## src/rtl/pwm_multi.sv

```systemverilog
// pwm_multi: shared-counter multi-channel PWM with double-buffered duty
// and a selectable edge-/center-aligned mode, all applied at period boundaries.
module pwm_multi #(
  parameter int CHANNELS     = 4,
  parameter int PERIOD       = 10,
  parameter int STEP         = 1,
  parameter int INITIAL_DUTY = 5
) (
  input  logic                clk,
  input  logic                reset,
  input  logic [CHANNELS-1:0] increase_duty_in,
  input  logic [CHANNELS-1:0] decrease_duty_in,
  input  logic                center_aligned_in,
  output logic [CHANNELS-1:0] pwm_out,
  output logic                period_start
);

  localparam int W  = $clog2(PERIOD + 1);
  localparam int WX = W + 1;

  localparam logic [W-1:0]  CNT_LAST  = W'(PERIOD - 1);
  localparam logic [W-1:0]  DUTY_INIT = W'(INITIAL_DUTY);
  localparam logic [W-1:0]  PER_W     = W'(PERIOD);
  localparam logic [WX-1:0] PER_X     = WX'(PERIOD);
  localparam logic [WX-1:0] STEP_X    = WX'(STEP);

  logic [W-1:0] cnt_q, cnt_d;
  logic         dir_q, dir_d;
  logic         mode_q, mode_d;
  logic         boundary;

  logic [CHANNELS-1:0] inc_q, dec_q;
  logic [CHANNELS-1:0] inc_ev, dec_ev;

  logic [CHANNELS-1:0][W-1:0] pend_q, pend_d;
  logic [CHANNELS-1:0][W-1:0] act_q, act_d;

  assign inc_ev = increase_duty_in & ~inc_q;
  assign dec_ev = decrease_duty_in & ~dec_q;

  // Period boundary: last edge-aligned count, or the down-ramp low end.
  always_comb begin
    if (mode_q) begin
      boundary = (cnt_q == '0) && dir_q;
    end else begin
      boundary = (cnt_q == CNT_LAST);
    end
  end

  // Counter/direction/mode next state; boundary restarts cleanly at 0, up.
  always_comb begin
    cnt_d  = cnt_q;
    dir_d  = dir_q;
    mode_d = mode_q;
    if (boundary) begin
      cnt_d  = '0;
      dir_d  = 1'b0;
      mode_d = center_aligned_in;
    end else if (!mode_q) begin
      cnt_d = cnt_q + 1'b1;
    end else if (!dir_q) begin
      if (cnt_q == CNT_LAST) begin
        dir_d = 1'b1;
      end else begin
        cnt_d = cnt_q + 1'b1;
      end
    end else begin
      cnt_d = cnt_q - 1'b1;
    end
  end

  // Pending duty: saturating step per edge event; simultaneous events cancel.
  always_comb begin
    logic [WX-1:0] cur;
    logic [WX-1:0] up;
    pend_d = pend_q;
    cur    = '0;
    up     = '0;
    for (int i = 0; i < CHANNELS; i++) begin
      cur = {1'b0, pend_q[i]};
      up  = cur + STEP_X;
      if (inc_ev[i] && !dec_ev[i]) begin
        pend_d[i] = (up > PER_X) ? PER_W : up[W-1:0];
      end else if (dec_ev[i] && !inc_ev[i]) begin
        pend_d[i] = (cur < STEP_X) ? '0 : W'(cur - STEP_X);
      end
    end
  end

  // Active duty only reloads at the boundary so waveforms never glitch.
  always_comb begin
    act_d = boundary ? pend_q : act_q;
  end

  // State registers with asynchronous reset.
  always_ff @(posedge clk or posedge reset) begin
    if (reset) begin
      cnt_q  <= '0;
      dir_q  <= 1'b0;
      mode_q <= 1'b0;
      inc_q  <= '0;
      dec_q  <= '0;
      pend_q <= {CHANNELS{DUTY_INIT}};
      act_q  <= {CHANNELS{DUTY_INIT}};
    end else begin
      cnt_q  <= cnt_d;
      dir_q  <= dir_d;
      mode_q <= mode_d;
      inc_q  <= increase_duty_in;
      dec_q  <= decrease_duty_in;
      pend_q <= pend_d;
      act_q  <= act_d;
    end
  end

  // Outputs decoded purely from registered state.
  always_comb begin
    pwm_out = '0;
    for (int i = 0; i < CHANNELS; i++) begin
      pwm_out[i] = (cnt_q < act_q[i]);
    end
    period_start = (cnt_q == '0) && !dir_q;
  end

endmodule

```

## config.mk

```make
export PLATFORM = ihp-sg13g2
export DESIGN_NAME = pwm_multi
export DESIGN_NICKNAME = d
export VERILOG_FILES = /design/src/rtl/pwm_multi.sv
export SDC_FILE = /design/constraint.sdc
export NUM_CORES = 1
export LEC_CHECK = 0
export BUFFER_PORTS_ARGS = -buffer_cell sg13g2_buf_2
export CAP_MARGIN = 25
export CORE_UTILIZATION = 55
export CTS_BUF_LIST = sg13g2_buf_8
export CTS_CLUSTER_SIZE = 4
export DETAILED_ROUTE_END_ITERATION = 10
export GPL_TIMING_DRIVEN = 0
export PLACE_DENSITY = 0.83
export SLEW_MARGIN = 10
export SYNTH_ARGS = -nofsm -noshare
export SYNTH_HDL_FRONTEND = slang
export SYNTH_SLANG_ARGS = --single-unit
```

## constraint.sdc

```tcl
create_clock -name clk -period 2.15 [get_ports clk]
set_input_delay 0.43 -clock clk [delete_from_list [all_inputs] [get_ports clk]]
set_output_delay 0.43 -clock clk [all_outputs]
set_load 0.02 [all_outputs]
```

==> results of run 1 <==
[synth_stat cells]
| library cell | count |
|---|---|
| sg13g2_dfrbpq_1 | 46 |
| sg13g2_a21oi_1 | 24 |
| sg13g2_o21ai_1 | 23 |
| sg13g2_inv_1 | 22 |
| sg13g2_nand2_1 | 22 |
| sg13g2_nand2b_1 | 20 |
| sg13g2_nor2b_1 | 15 |
| sg13g2_buf_1 | 14 |
| sg13g2_nand3_1 | 14 |
| sg13g2_mux2_1 | 13 |
| sg13g2_nor2_1 | 13 |
| sg13g2_a221oi_1 | 11 |
| sg13g2_a22oi_1 | 10 |
| sg13g2_nand4_1 | 10 |
| sg13g2_mux2_2 | 7 |
| sg13g2_or2_1 | 7 |
| sg13g2_and2_1 | 6 |
| sg13g2_nor3_1 | 6 |
| sg13g2_xnor2_1 | 6 |
| sg13g2_a21o_1 | 5 |
| sg13g2_and3_1 | 4 |
| sg13g2_nor4_1 | 4 |
| sg13g2_a21oi_2 | 1 |
| sg13g2_and4_1 | 1 |
| sg13g2_buf_8 | 1 |
| sg13g2_nand2_2 | 1 |
| sg13g2_nor2_2 | 1 |
| sg13g2_or2_2 | 1 |
| sg13g2_or3_1 | 1 |
[worst max path at each step]
stage	from	endpoint	slack, ns	cells past startpoint
floorplan	reset	act_q[0]	0.71	1
global placement	reset	mode_q	0.33	2
detailed placement	dir_q	act_q[15]	0.66	6
CTS	cnt_q[2]	pwm_out[0]	0.49	7
global route	cnt_q[2]	pwm_out[0]	0.36	7
finish	cnt_q[2]	pwm_out[0]	0.49	7
[state kept, by name (all words and copies together) (netlist names)]
signal and cells:
dec_q 4, act_q 16, pend_q 16, cnt_q 4
inc_q 4, mode_q 1, dir_q 1
[final cells by class]
class | count | area (um^2)
fill | 458 | 3100
multi-input combinational | 226 | 2370
sequential | 46 | 2250
timing repair buffer | 37 | 296
clock buffer | 9 | 212
buffer | 15 | 125
inverter | 22 | 120
clock inverter | 2 | 10.9
[kinds of logic (layout without fill, tap and decap cells)]
| family | after synthesis | count (layout) | share of synthesized area |
|---|---|---|---|
| compound gates | 74 | 74 | 0.159 |
| xor+xnor | 6 | 6 | 0.0179 |
| buf+inv | 37 | 85 | 0.0503 |
| flops | 46 | 46 | 0.463 |
| mux | 20 | 20 | 0.0772 |
| simple gates | 126 | 126 | 0.233 |
[layer usage]
layer   part of all wire  track usage  vias to the layer above  wire length [um]
Metal2              0.53        0.178                     1026              4120
Metal5                 0            0                        -                 0
Metal4             0.032            0                        0               248
Metal1                 -            -                     1231                 -
Metal3              0.44        0.103                       60              3390
[per-stage QoR]
| stage | hold slack (ns) | cell area [um^2] | setup WS (ns) |
|---|---|---|---|
| CTS | 0.319 | 5390 | 0.491 |
| finish | 0.315 | 5390 | 0.487 |
| floorplan | 0.297 | 4870 | 0.709 |
| detailed placement | 0.310 | 5160 | 0.659 |
| global route | 0.328 | 5390 | 0.357 |
| global placement | 0.309 | 5000 | 0.332 |
[power breakdown]
part / switching [mW] / internal (mW)
registers: 0.171 / 1.57
clock network: 0.214 / 0.310
logic: 0.595 / 0.550
total: 0.980 / 2.43
==> results.md, run 1 <==
Global route:
- The number of antenna violations at the first check in global routing was 0.
- The maximum number of pins on one net before global-route repair is 9.
- For this run, the total global-route usage over all layers was measured as 0.0682.
- The first global-routing pass estimated 12800 um of wire.
- The number of global-route vias before repair is 2227.
- The remaining global-route overflow is 0.

STA:
- The portion of the clock cycle consumed by the worst path in the final layout is 0.773.
- Setup violations remaining at the end of the flow were counted as 0.
- Based on the critical path, the design can be clocked at up to 0.601 GHz.
- The number of max-fanout violations in the final report is 0.
- The relative slew slack is 0.883.
- The final critical path time including I/O delays and setup is 1.66 ns.
- Setup repair after global routing left no endpoint under its margin.
- The max-slew violation count is 0.
- Between clock sinks in the finished design, the worst skew comes to between 0.0015 and 0.002 ns.
- At the pin with the least slew margin, the transition time is 0.294 ns.
- The number of failing hold endpoints at the final stage was 0.
- The total negative slack for setup checks is 0 ns.

Synth:
- Summing every instance area after synthesis gives a little under 5000 um^2.
- The number of cells produced by synthesis is around 310.
- The Yosys warning count is 1.
- The biggest area consumer among synthesized cells is sg13g2_dfrbpq_1.
- Synthesis inferred 46 register bits.
- The net count of the mapped netlist is 320.
- In the post-synthesis netlist, the biggest area contributors are sg13g2_dfrbpq_1, sg13g2_mux2_1, sg13g2_a21oi_1, sg13g2_o21ai_1, sg13g2_nand2b_1.
- Of the post-synthesis cell area, the dominant cell type holds 0.463.
- A synthesized cell averages approximately 16 um^2.
- Of the synthesized area, sequential elements account for 0.463.
- The count of cell types in the netlist is 29.

Layout:
- The antenna diode count is 0.
- The ratio of cells with drive above 1 in the final layout is 0.101.
- The net count reported at finish is around 370.
- The finished layout holds between 300 and 400 standard cells, fillers aside.
- Relative to the synthesized area, the layout overhead comes to 10.7%.
- The utilization of the core after routing is 0.634.
- In the layout the commonest cells are sg13g2_dfrbpq_1, sg13g2_buf_1, sg13g2_inv_1, sg13g2_a21oi_1, sg13g2_o21ai_1.
- The most common cell after layout, fill and taps aside is sg13g2_dfrbpq_1.

Critical path:
- For this design, the slowest cell found on the critical path is sg13g2_dfrbpq_1.
- The worst flop-to-flop path endpoint is act_q[3].
- The source of the worst register-to-register timing path is dir_q.
- The most frequent cell on the critical path is sg13g2_buf_1.
- The family with the most delay on the worst path is buffers and inverters.
- The arrival time of data at the critical path endpoint is roughly 1.2 ns.
- Along the worst path, the maximum fanout reaches 8.
- STA classifies the critical path startpoint as a flip-flop.
- The endpoint type of the worst setup path is a primary output.
- The number of buffer and inverter instances along the worst setup path is 4.
- The peak per-stage delay on the critical path is between 0.15 and 0.2 ns.
- Traced cell by cell, the critical path runs through buf_1 > buf_1 > inv_1 > a221oi_1 > o21ai_1 > and2_1 > buf_2.
- The worst setup path is of the reg2out kind.
- The required arrival time at the worst endpoint is roughly 1.7 ns.
- The length in cells of the worst reg-to-reg path is 6.
- The worst reg-to-reg setup slack is approximately 0.66 ns.

Detailed routing:
- The total iterations of the first detailed-routing run is 4.
- In the routed design, unresolved DRC markers number 0.
- The number of nets with antenna violations after detailed routing is 0.
- The DRC marker count from the first detailed-route iteration is 164.
- The number of vias per cell is about 6.5.
- The sum of routed wire length over all layers is roughly 7800 um.
- The final routed wire length divided by cell count is between 20 and 25 um.
- The total number of vias is between 2k and 2.5k.

Clocking:
- The count of hold-fix buffers inserted at cts is 0.
- The later pin in the worst-skew pair is clocked with a latency of between 0.15 and 0.2 ns.
- The number of buffers on the longest clock path is 2.
- After clock tree synthesis, the repair step resized 0 gates.
- The tree is rooted in a sg13g2_buf_8.
- The clock buffer count from CTS is 9.
- The maximum level of the CTS H-tree is 3.
- The total number of clock tree sinks is 46.
- In this run the post-CTS setup repair buffer count came out at 0.
- The TritonCTS clock tree is done.
- After clock tree synthesis, the clock-pin slew on the worst setup and hold paths is about 0.030 ns.

Floorplanning:
- The width of the die is 129 um.
- After floorplanning, the core was sized to cover approximately 8500 um^2.
- Measured along the y axis, the die boundary spans 129 um.
- The number of tapcells is 0.
- The initial utilization of the core area, before any placement, comes to 0.573.
- The number of cell rows is 24.
- The number of ports placed on the die boundary is 16.
- The die covers between 15000 and 20000 um^2.

Place:
- The total instance count after detailed placement is roughly 350.
- Routability-driven placement finished with a final weighted congestion of approximately 0.46.
- The count of buffers inserted at the top-level ports is 15.
- The final HPWL from detailed placement is 5720 um.

Worst hold path:
- Along the worst hold path, the cell count comes to 1.
- The end point of the most critical hold path is act_q[8].
- The worst min-delay path class is reg2reg.
- The startpoint identified for the worst hold timing path is act_q[8].

Status:
- The run finished with clean final reports.

Power and ir drop:
- The sum of internal, switching and leakage power is around 3.4 mW.
- Summed over all cells, the static leakage comes to approximately 220 nW.
- The worst-case IR drop observed on VDD is roughly 3.0 mV.
- The power density of the placed cells is approximately 630 nW/um^2.

Job:
- The max capacitance violation total is 0.
Note: power is estimated with default switching activity, not from simulation.
==> inputs of run 2 (changes only) <==
--- a/config.mk
+++ b/config.mk
@@ -12,7 +12,7 @@
 export CTS_CLUSTER_SIZE = 4
 export DETAILED_ROUTE_END_ITERATION = 10
 export GPL_TIMING_DRIVEN = 0
-export PLACE_DENSITY = 0.83
+export PLACE_DENSITY = 0.86
 export SLEW_MARGIN = 10
 export SYNTH_ARGS = -nofsm -noshare
 export SYNTH_HDL_FRONTEND = slang
==> constraint.sdc (replaced) <==
create_clock -name clk -period 1.45 [get_ports clk]
set_input_delay 0.29 -clock clk [delete_from_list [all_inputs] [get_ports clk]]
set_output_delay 0.29 -clock clk [all_outputs]
set_load 0.02 [all_outputs]
==> run 2 against run 1 <==
Flip-flop and latch count unchanged. Critical path depth did not move. Critical endpoint is now pwm_out[1]. Global-route usage up 0.44 points. Core utilization is 0.62 points higher. Clock skew increased by 0.0019 ns. Non-clock buffer count rose by 2. Setup slack worse by 0.43 ns. First-iteration DRC count is 4.9% lower. Critical path type unchanged.
==> results.md, run 2 (synthesis gave the netlist of run 1 again) <==
Clocking:
- The number of buffers on the longest clock path is 2 (unchanged).
- The TritonCTS clock tree is done.
- The insertion delay of the later-clocked pin in the worst-skew pair is 0.17 ns (about the same).
- The clock buffer count from CTS is 9 (unchanged).
- In this run the clock root is driven by a sg13g2_buf_8.
- The maximum level of the CTS H-tree is 3 (unchanged).
- The clock slew at the register clock pins of the worst setup and hold paths is 0.03 ns (about the same).
- The total number of clock tree sinks came to 46 (unchanged).

Layout:
- The most common cell after layout, fill and taps aside is sg13g2_dfrbpq_1.
- The ratio of cells with drive above 1 in the final layout is 0.128 (+0.0273).
- The antenna diode count is 0 (unchanged).
- Leaving out fill and tap cells, the most frequent cells in the layout are sg13g2_dfrbpq_1, sg13g2_buf_1, sg13g2_a21oi_1.
- The layout-stage area growth over the synthesis result is 11.7%.
- The post-route cell area is 5440 um^2 (+0.98%).
- In the final layout, the registers with the most flip-flops are act_q x16, pend_q x16.
- The net count reported at finish is 370 (+0.54%).
- The post-layout instance count excluding filler cells is 359 (+0.56%).

Critical path:
- The number of cells on the critical path is 7 (unchanged).
- The worst setup path is launched from a flip-flop.
- The largest individual stage delay along the critical path comes from the cell sg13g2_dfrbpq_2.
- The worst setup path is captured at a primary output.
- The required arrival time at the worst endpoint is 1.16 ns (-0.56 ns).
- The largest fanout of any net on the critical path came to 8 (unchanged).
- The critical path is of the reg2out type.
- The length in cells of the worst reg-to-reg path came to 6 (unchanged).
- The arrival time of data at the critical path endpoint is 1.11 ns (-0.12 ns).
- The signal on the critical path passes through buf_2 > buf_4 > o21ai_1 > a221oi_1 > o21ai_1 > and2_1 > buf_2.
- Grouping stages by cell kind, the critical path spends the most delay in compound AO/OA/AOI/OAI gates.
- The peak per-stage delay on the critical path is 0.20 ns (about the same).
- The number of buffer and inverter instances along the worst setup path is 3 (-1).

Floorplanning:
- The number of ports placed on the die boundary was 16 (unchanged).
- The vertical die dimension is 129 um (unchanged).
- The number of tapcells is 0 (unchanged).
- The starting density of the core is 0.573 (unchanged).
- The total die area is 16700 um^2 (unchanged).
- The number of cell rows is 24 (unchanged).
- The width of the die was 129 um (unchanged).
- The core outline area is 8490 um^2 (unchanged).

STA:
- For this run, the top clock speed supported by timing is just over 0.7 GHz.
- The relative slew slack came to 0.878 (-0.00458).
- Setup repair after global routing could not meet its margin everywhere.
- The number of failing hold endpoints at the final stage is 0 (unchanged).
- The portion of the clock cycle consumed by the worst path in the final layout is 0.962.
- The setup-violating endpoint count in the final report is 0 (unchanged).
- The max-slew violation count is 0 (unchanged).
- The clock tree skew after final layout is 0.00375 ns (+0.00190 ns).
- The measured slew at the worst slew-check pin came to 0.306 ns (+0.0115 ns).
- The post-route worst setup slack is 0.0548 ns (-0.432 ns).
- The number of max-fanout violations in the final report was 0 (unchanged).
- After layout, the minimum clock period comes to 1.40 ns.

Power and ir drop:
- The share of total power consumed by net switching was 0.291 (+0.00337).
- The reported leakage power was 222 nW (+1.6%).
- The sum of internal, switching and leakage power is 5.14 mW (+51%).
- The share of total power in combinational logic is 0.349 (+0.013).
- The clock network fraction of total power is 0.149 (-0.005).
- The maximum vdd ir drop is 6.97 mV (+130%).
- The switching power total is 1.50 mW (+53%).
- The internal cell power is 3.65 mW (+50%).
- The power density of the placed cells is 946 nW/um^2 (+50%).
- The part of the total power dissipated in sequential elements is 0.503 (-0.007).

Detailed routing:
- The number of vias per cell is 6.70 (+3.3%).
- The post-route DRC violation count is 0 (unchanged).
- The sum of routed wire length over all layers is 8360 um (+7.7%).
- The final routed wire length divided by cell count is 23.3 um (+7.1%).
- The number of nets with antenna violations after detailed routing was 0 (unchanged).
- The total number of vias is 2406 (+3.8%).
- The total iterations of the first detailed-routing run is 4 (unchanged).
- The DRC marker count from the first detailed-route iteration came to 156 (-4.9%).

Global route:
- The maximum number of pins on one net before global-route repair was 9 (unchanged).
- The global-route wire length before repair is 13500 um (+6.0%).
- The total track usage was 0.0726 (+0.00437).
- The remaining global-route overflow came to 0 (unchanged).
- The number of antenna violations at the first check in global routing was 0 (unchanged).
- The number of global-route vias before repair is 2267 (+1.8%).

Place:
- The post-place setup slack is -0.0394 ns (-0.698 ns).
- The placer congestion estimate is 0.486 (+6.3%).
- The count of buffers inserted at the top-level ports is 15 (unchanged).
- The final HPWL from detailed placement is 6230 um (+8.9%).
- The total instance count after detailed placement is 346 (unchanged).
- The post-place instance area is 5160 um^2 (unchanged).

Job:
- The max capacitance violation total came to 0 (unchanged).

Status:
- The flow ran to the end, and the final reports show no timing, DRC or antenna violations.

Worst hold path:
- The cell depth of the worst min-delay path came to 1 (unchanged).
- The worst min-delay path class is in2reg.
-- run 2: metal layers --
| layer | up-vias | GRT usage | routed length [um] |
|---|---|---|---|
| Metal3 | 88 | 0.105 | 3440 |
| Metal1 | 1227 | - | - |
| Metal2 | 1091 | 0.197 | 4520 |
| Metal5 | - | 0 | 0 |
| Metal4 | 0 | 0 | 393 |
-- run 2: power by group through the flow --
stage	logic [mW]	registers, mW	clock network [mW]
6_report	1.79	2.59	0.764
5_1_grt	1.97	2.64	0.828
4_1_cts	1.75	2.57	0.784
3_5_place_dp	1.72	2.59	0
3_3_place_gp	1.57	2.57	0
2_1_floorplan	1.30	2.51	0
-- run 2: final cells by class --
type	instances	area, um^2
fillers	427	3050
multi-input cells	226	2370
flip-flops and latches	46	2260
repair buffers	40	343
clock buffers	9	212
inverters	22	125
plain buffers	14	122
clock inverters	2	10.9
-- run 2: what timing repair did --
action,in CTS,in global routing
pin swaps,0,5
resized for setup,6,8
setup endpoints to repair,11,11
hold buffers,0,0
setup buffers,0,3
hold endpoints to repair,0,0
-- run 2: per-stage QoR --
step | hold WS (ns) | util | setup TNS (ns)
after floorplan | 0.297 | - | 0
after global placement | 0.308 | 0.589 | -8.48
after detailed placement | 0.309 | 0.608 | -0.254
after CTS | 0.201 | 0.636 | 0
after global routing | 0.188 | 0.641 | -0.0424
final | 0.211 | 0.641 | 0
-- run 2: path summary, 6_finish.rpt --
kind / startpoint / endpoint / slack, ns
worst max-delay path: cnt_q[0] / pwm_out[1] / 0.05
worst min-delay path: decrease_duty_in[0] / dec_q[0] / 0.21
worst max register to register: dir_q / act_q[12] / 0.13
worst min register to register: act_q[8] / act_q[8] / 0.31
max in group asynchronous: reset / pend_q[13] / 0.60
min in group asynchronous: reset / pend_q[3] / 0.52
==> inputs of run 3 (changes only) <==
--- a/config.mk
+++ b/config.mk
@@ -7,12 +7,12 @@
 export LEC_CHECK = 0
 export BUFFER_PORTS_ARGS = -buffer_cell sg13g2_buf_2
 export CAP_MARGIN = 25
-export CORE_UTILIZATION = 55
+export CORE_UTILIZATION = 56
 export CTS_BUF_LIST = sg13g2_buf_8
 export CTS_CLUSTER_SIZE = 4
 export DETAILED_ROUTE_END_ITERATION = 10
 export GPL_TIMING_DRIVEN = 0
-export PLACE_DENSITY = 0.86
+export PLACE_DENSITY = 0.87
 export SLEW_MARGIN = 10
 export SYNTH_ARGS = -nofsm -noshare
 export SYNTH_HDL_FRONTEND = slang
==> run 3 against run 2 <==
Core utilization grew 0.32 points. Global-route usage down 0.32 points. Non-clock buffer count decreased by 2. Critical endpoint is now pwm_out[0]. Highest routed layer is now Metal5.
==> results.md, run 3 (synthesis gave the netlist of run 1 again) <==
Status:
- The flow ran to the end, and the final reports show no timing, DRC or antenna violations.

Global route:
- The number of antenna violations at the first check in global routing is 0 (unchanged).
- The total track usage is 0.0694 (-0.00324).
- The global-route Metal3 utilization was 0.0992 (-0.00538).
- The global-route wire length before repair is 13000 um (-4.2%).
- The number of global-route vias before repair is 2174 (-4.1%).
- The remaining global-route overflow is 0 (unchanged).
- The Metal4 usage came to 0.00117 (+0.00117).
- The Metal2 global-route usage was 0.188 (-0.00899).
- Metal2 is the most crowded layer.
- The maximum number of pins on one net before global-route repair is 9 (unchanged).

Critical path:
- The worst setup path is of the reg2out kind.
- The largest fanout of any net on the critical path is 8 (unchanged).
- The worst setup path is launched from a flip-flop.
- The endpoint type of the worst setup path is a primary output.
- The arrival time of data at the critical path endpoint is 1.09 ns (-0.02 ns).
- The required arrival time at the worst endpoint was 1.16 ns (about the same).

Layout:
- The library cells used most frequently in the layout, excluding fill and tap cells, are sg13g2_dfrbpq_1, sg13g2_buf_1, sg13g2_a21oi_1.
- The net count reported at finish is 368 (-0.54%).
- The largest registers in the layout are act_q x16, pend_q x16.
- The ratio of cells with drive above 1 in the final layout is 0.120 (-0.00769).
- The antenna diode count is 0 (unchanged).
- The utilization of the core after routing was 0.644 (+0.00318).
- Leaving out fill and tap cells, the most frequent cell in the layout is sg13g2_dfrbpq_1.
- The post-route cell area came to 5410 um^2 (-0.53%).
- The layout-stage area growth over the synthesis result is 11.1%.

Power and ir drop:
- The maximum vdd ir drop is 7.14 mV (+2.5%).
- The power density of the placed cells was 941 nW/um^2 (-0.44%).
- The reported leakage power was 217 nW (-2.3%).
- The sum of internal, switching and leakage power is 5.09 mW (-0.98%).

Place:
- The post-place instance area is 5160 um^2 (unchanged).
- The final HPWL from detailed placement is 5880 um (-5.7%).
- The count of buffers inserted at the top-level ports came to 15 (unchanged).
- The placer congestion estimate is 0.467 (-3.9%).
- The post-place setup slack is -0.0706 ns (-0.0312 ns).

Detailed routing:
- The total number of vias was 2340 (-2.7%).
- The DRC marker count from the first detailed-route iteration came to 226 (+45%).
- The total iterations of the first detailed-routing run is 4 (unchanged).
- The number of vias per cell is 6.55 (-2.2%).
- The sum of routed wire length over all layers is 7940 um (-5.0%).
- The final routed wire length divided by cell count came to 22.2 um (-4.5%).
- The number of nets with antenna violations after detailed routing came to 0 (unchanged).
- The post-route DRC violation count is 0 (unchanged).

Floorplanning:
- The number of cell rows was 24 (unchanged).
- The number of ports placed on the die boundary is 16 (unchanged).
- The total die area is 16400 um^2 (-1.3%).
- The starting density of the core came to 0.579 (+0.00594).
- The core outline area was 8400 um^2 (-1.0%).
- The vertical die dimension is 128 um (-0.65%).
- The number of tapcells is 0 (unchanged).
- The width of the die is 128 um (-0.65%).

STA:
- The clock tree skew after final layout was 0.00322 ns (-0.000530 ns).
- The measured slew at the worst slew-check pin is 0.304 ns (-0.00141 ns).
- The total negative slack for setup checks was 0 ns (unchanged).
- The max-slew violation count is 0 (unchanged).
- The final critical path time including I/O delays and setup was 1.38 ns (-0.0151 ns).
- The post-route worst setup slack is 0.0700 ns (+0.0151 ns).
- Setup repair after global routing could not meet its margin everywhere.
- The portion of the clock cycle consumed by the worst path in the final layout came to 0.952 (-0.0104).
- The number of failing hold endpoints at the final stage came to 0 (unchanged).
- The highest attainable clock frequency is 0.725 GHz (+1.1%).
- The setup-violating endpoint count in the final report is 0 (unchanged).
- The relative slew slack is 0.879 (about the same).
- The number of max-fanout violations in the final report is 0 (unchanged).

Clocking:
- The clock slew at the register clock pins of the worst setup and hold paths is 0.03 ns (about the same).
- The clock buffer count from CTS is 9 (unchanged).
- The number of buffers on the longest clock path is 2 (unchanged).
- The maximum level of the CTS H-tree came to 3 (unchanged).
- The root buffer cell is sg13g2_buf_8.
- The total number of clock tree sinks is 46 (unchanged).
- The insertion delay of the later-clocked pin in the worst-skew pair was 0.17 ns (about the same).
- The TritonCTS clock tree is done.

Worst hold path:
- The worst min-delay path class is in2reg.

Job:
- The max capacitance violation total is 0 (unchanged).
==> run 3: cell types whose count changed in the layout (fill, tap and decap cells not counted) <==
cell,before,now
sg13g2_inv_2,0,1
sg13g2_dfrbpq_1,44,45
sg13g2_dfrbpq_2,2,1
sg13g2_inv_4,1,0
sg13g2_buf_2,19,18
sg13g2_buf_4,3,2
==> run 3: worst paths after layout <==
| kind | startpoint | endpoint | slack, ns | cells past startpoint |
|---|---|---|---|---|
| setup / recovery | cnt_q[2] | pwm_out[0] | 0.07 | 7 |
| hold / removal | increase_duty_in[2] | inc_q[2] | 0.21 | 1 |
| setup reg to reg | mode_q | act_q[9] | 0.19 | 6 |
| hold reg to reg | act_q[8] | act_q[8] | 0.32 | 1 |
| max in group asynchronous | reset | act_q[6] | 0.51 | 5 |
| min in group asynchronous | reset | pend_q[9] | 0.45 | 3 |
==> run 3: layout make-up <==
cell class / instances / area [um^2]
buffer: 14 / 120
clock buffer: 9 / 212
clock inverter: 2 / 10.9
fill: 425 / 2990
inverter: 22 / 122
multi-input combinational: 226 / 2370
sequential: 46 / 2260
timing repair buffer: 38 / 321
==> run 3: critical path, stage by stage, from the launching register on <==
cell and delay (ns):
sg13g2_dfrbpq_1 0.19, sg13g2_buf_1 0.11, sg13g2_buf_4 0.13, sg13g2_inv_2 0.07
sg13g2_a221oi_1 0.16, sg13g2_o21ai_1 0.08, sg13g2_and2_1 0.08, sg13g2_buf_2 0.10
==> run 3: per-stage QoR <==
| stage | hold slack, ns | std cells |
|---|---|---|
| final | 0.211 | 357 |
| after global routing | 0.195 | 357 |
| after CTS | 0.200 | 357 |
| after detailed placement | 0.312 | 346 |
| after global placement | 0.309 | 324 |
| after floorplan | 0.297 | 309 |
==> run 3: per-layer routing <==
layer	routed length [um]	part of all wire
Metal4	486	0.061
Metal2	4140	0.52
Metal5	18	0.0023
Metal3	3290	0.41
==> run 3: power by group <==
| part | total, mW | switching [mW] | internal, mW |
|---|---|---|---|
| sequential | 2.58 | 0.259 | 2.33 |
| combinational | 1.73 | 0.892 | 0.839 |
| clock | 0.778 | 0.318 | 0.460 |
| total | 5.09 | 1.47 | 3.62 |
==> run 3: timing repair <==
action | in CTS | in global routing
setup buffers | 0 | 1
setup endpoints to repair | 11 | 11
hold buffers | 0 | 0
pin swaps | 0 | 1
resized for setup | 6 | 3
gates cloned | 0 | 0
endpoints found under the hold margin | 0 | 0
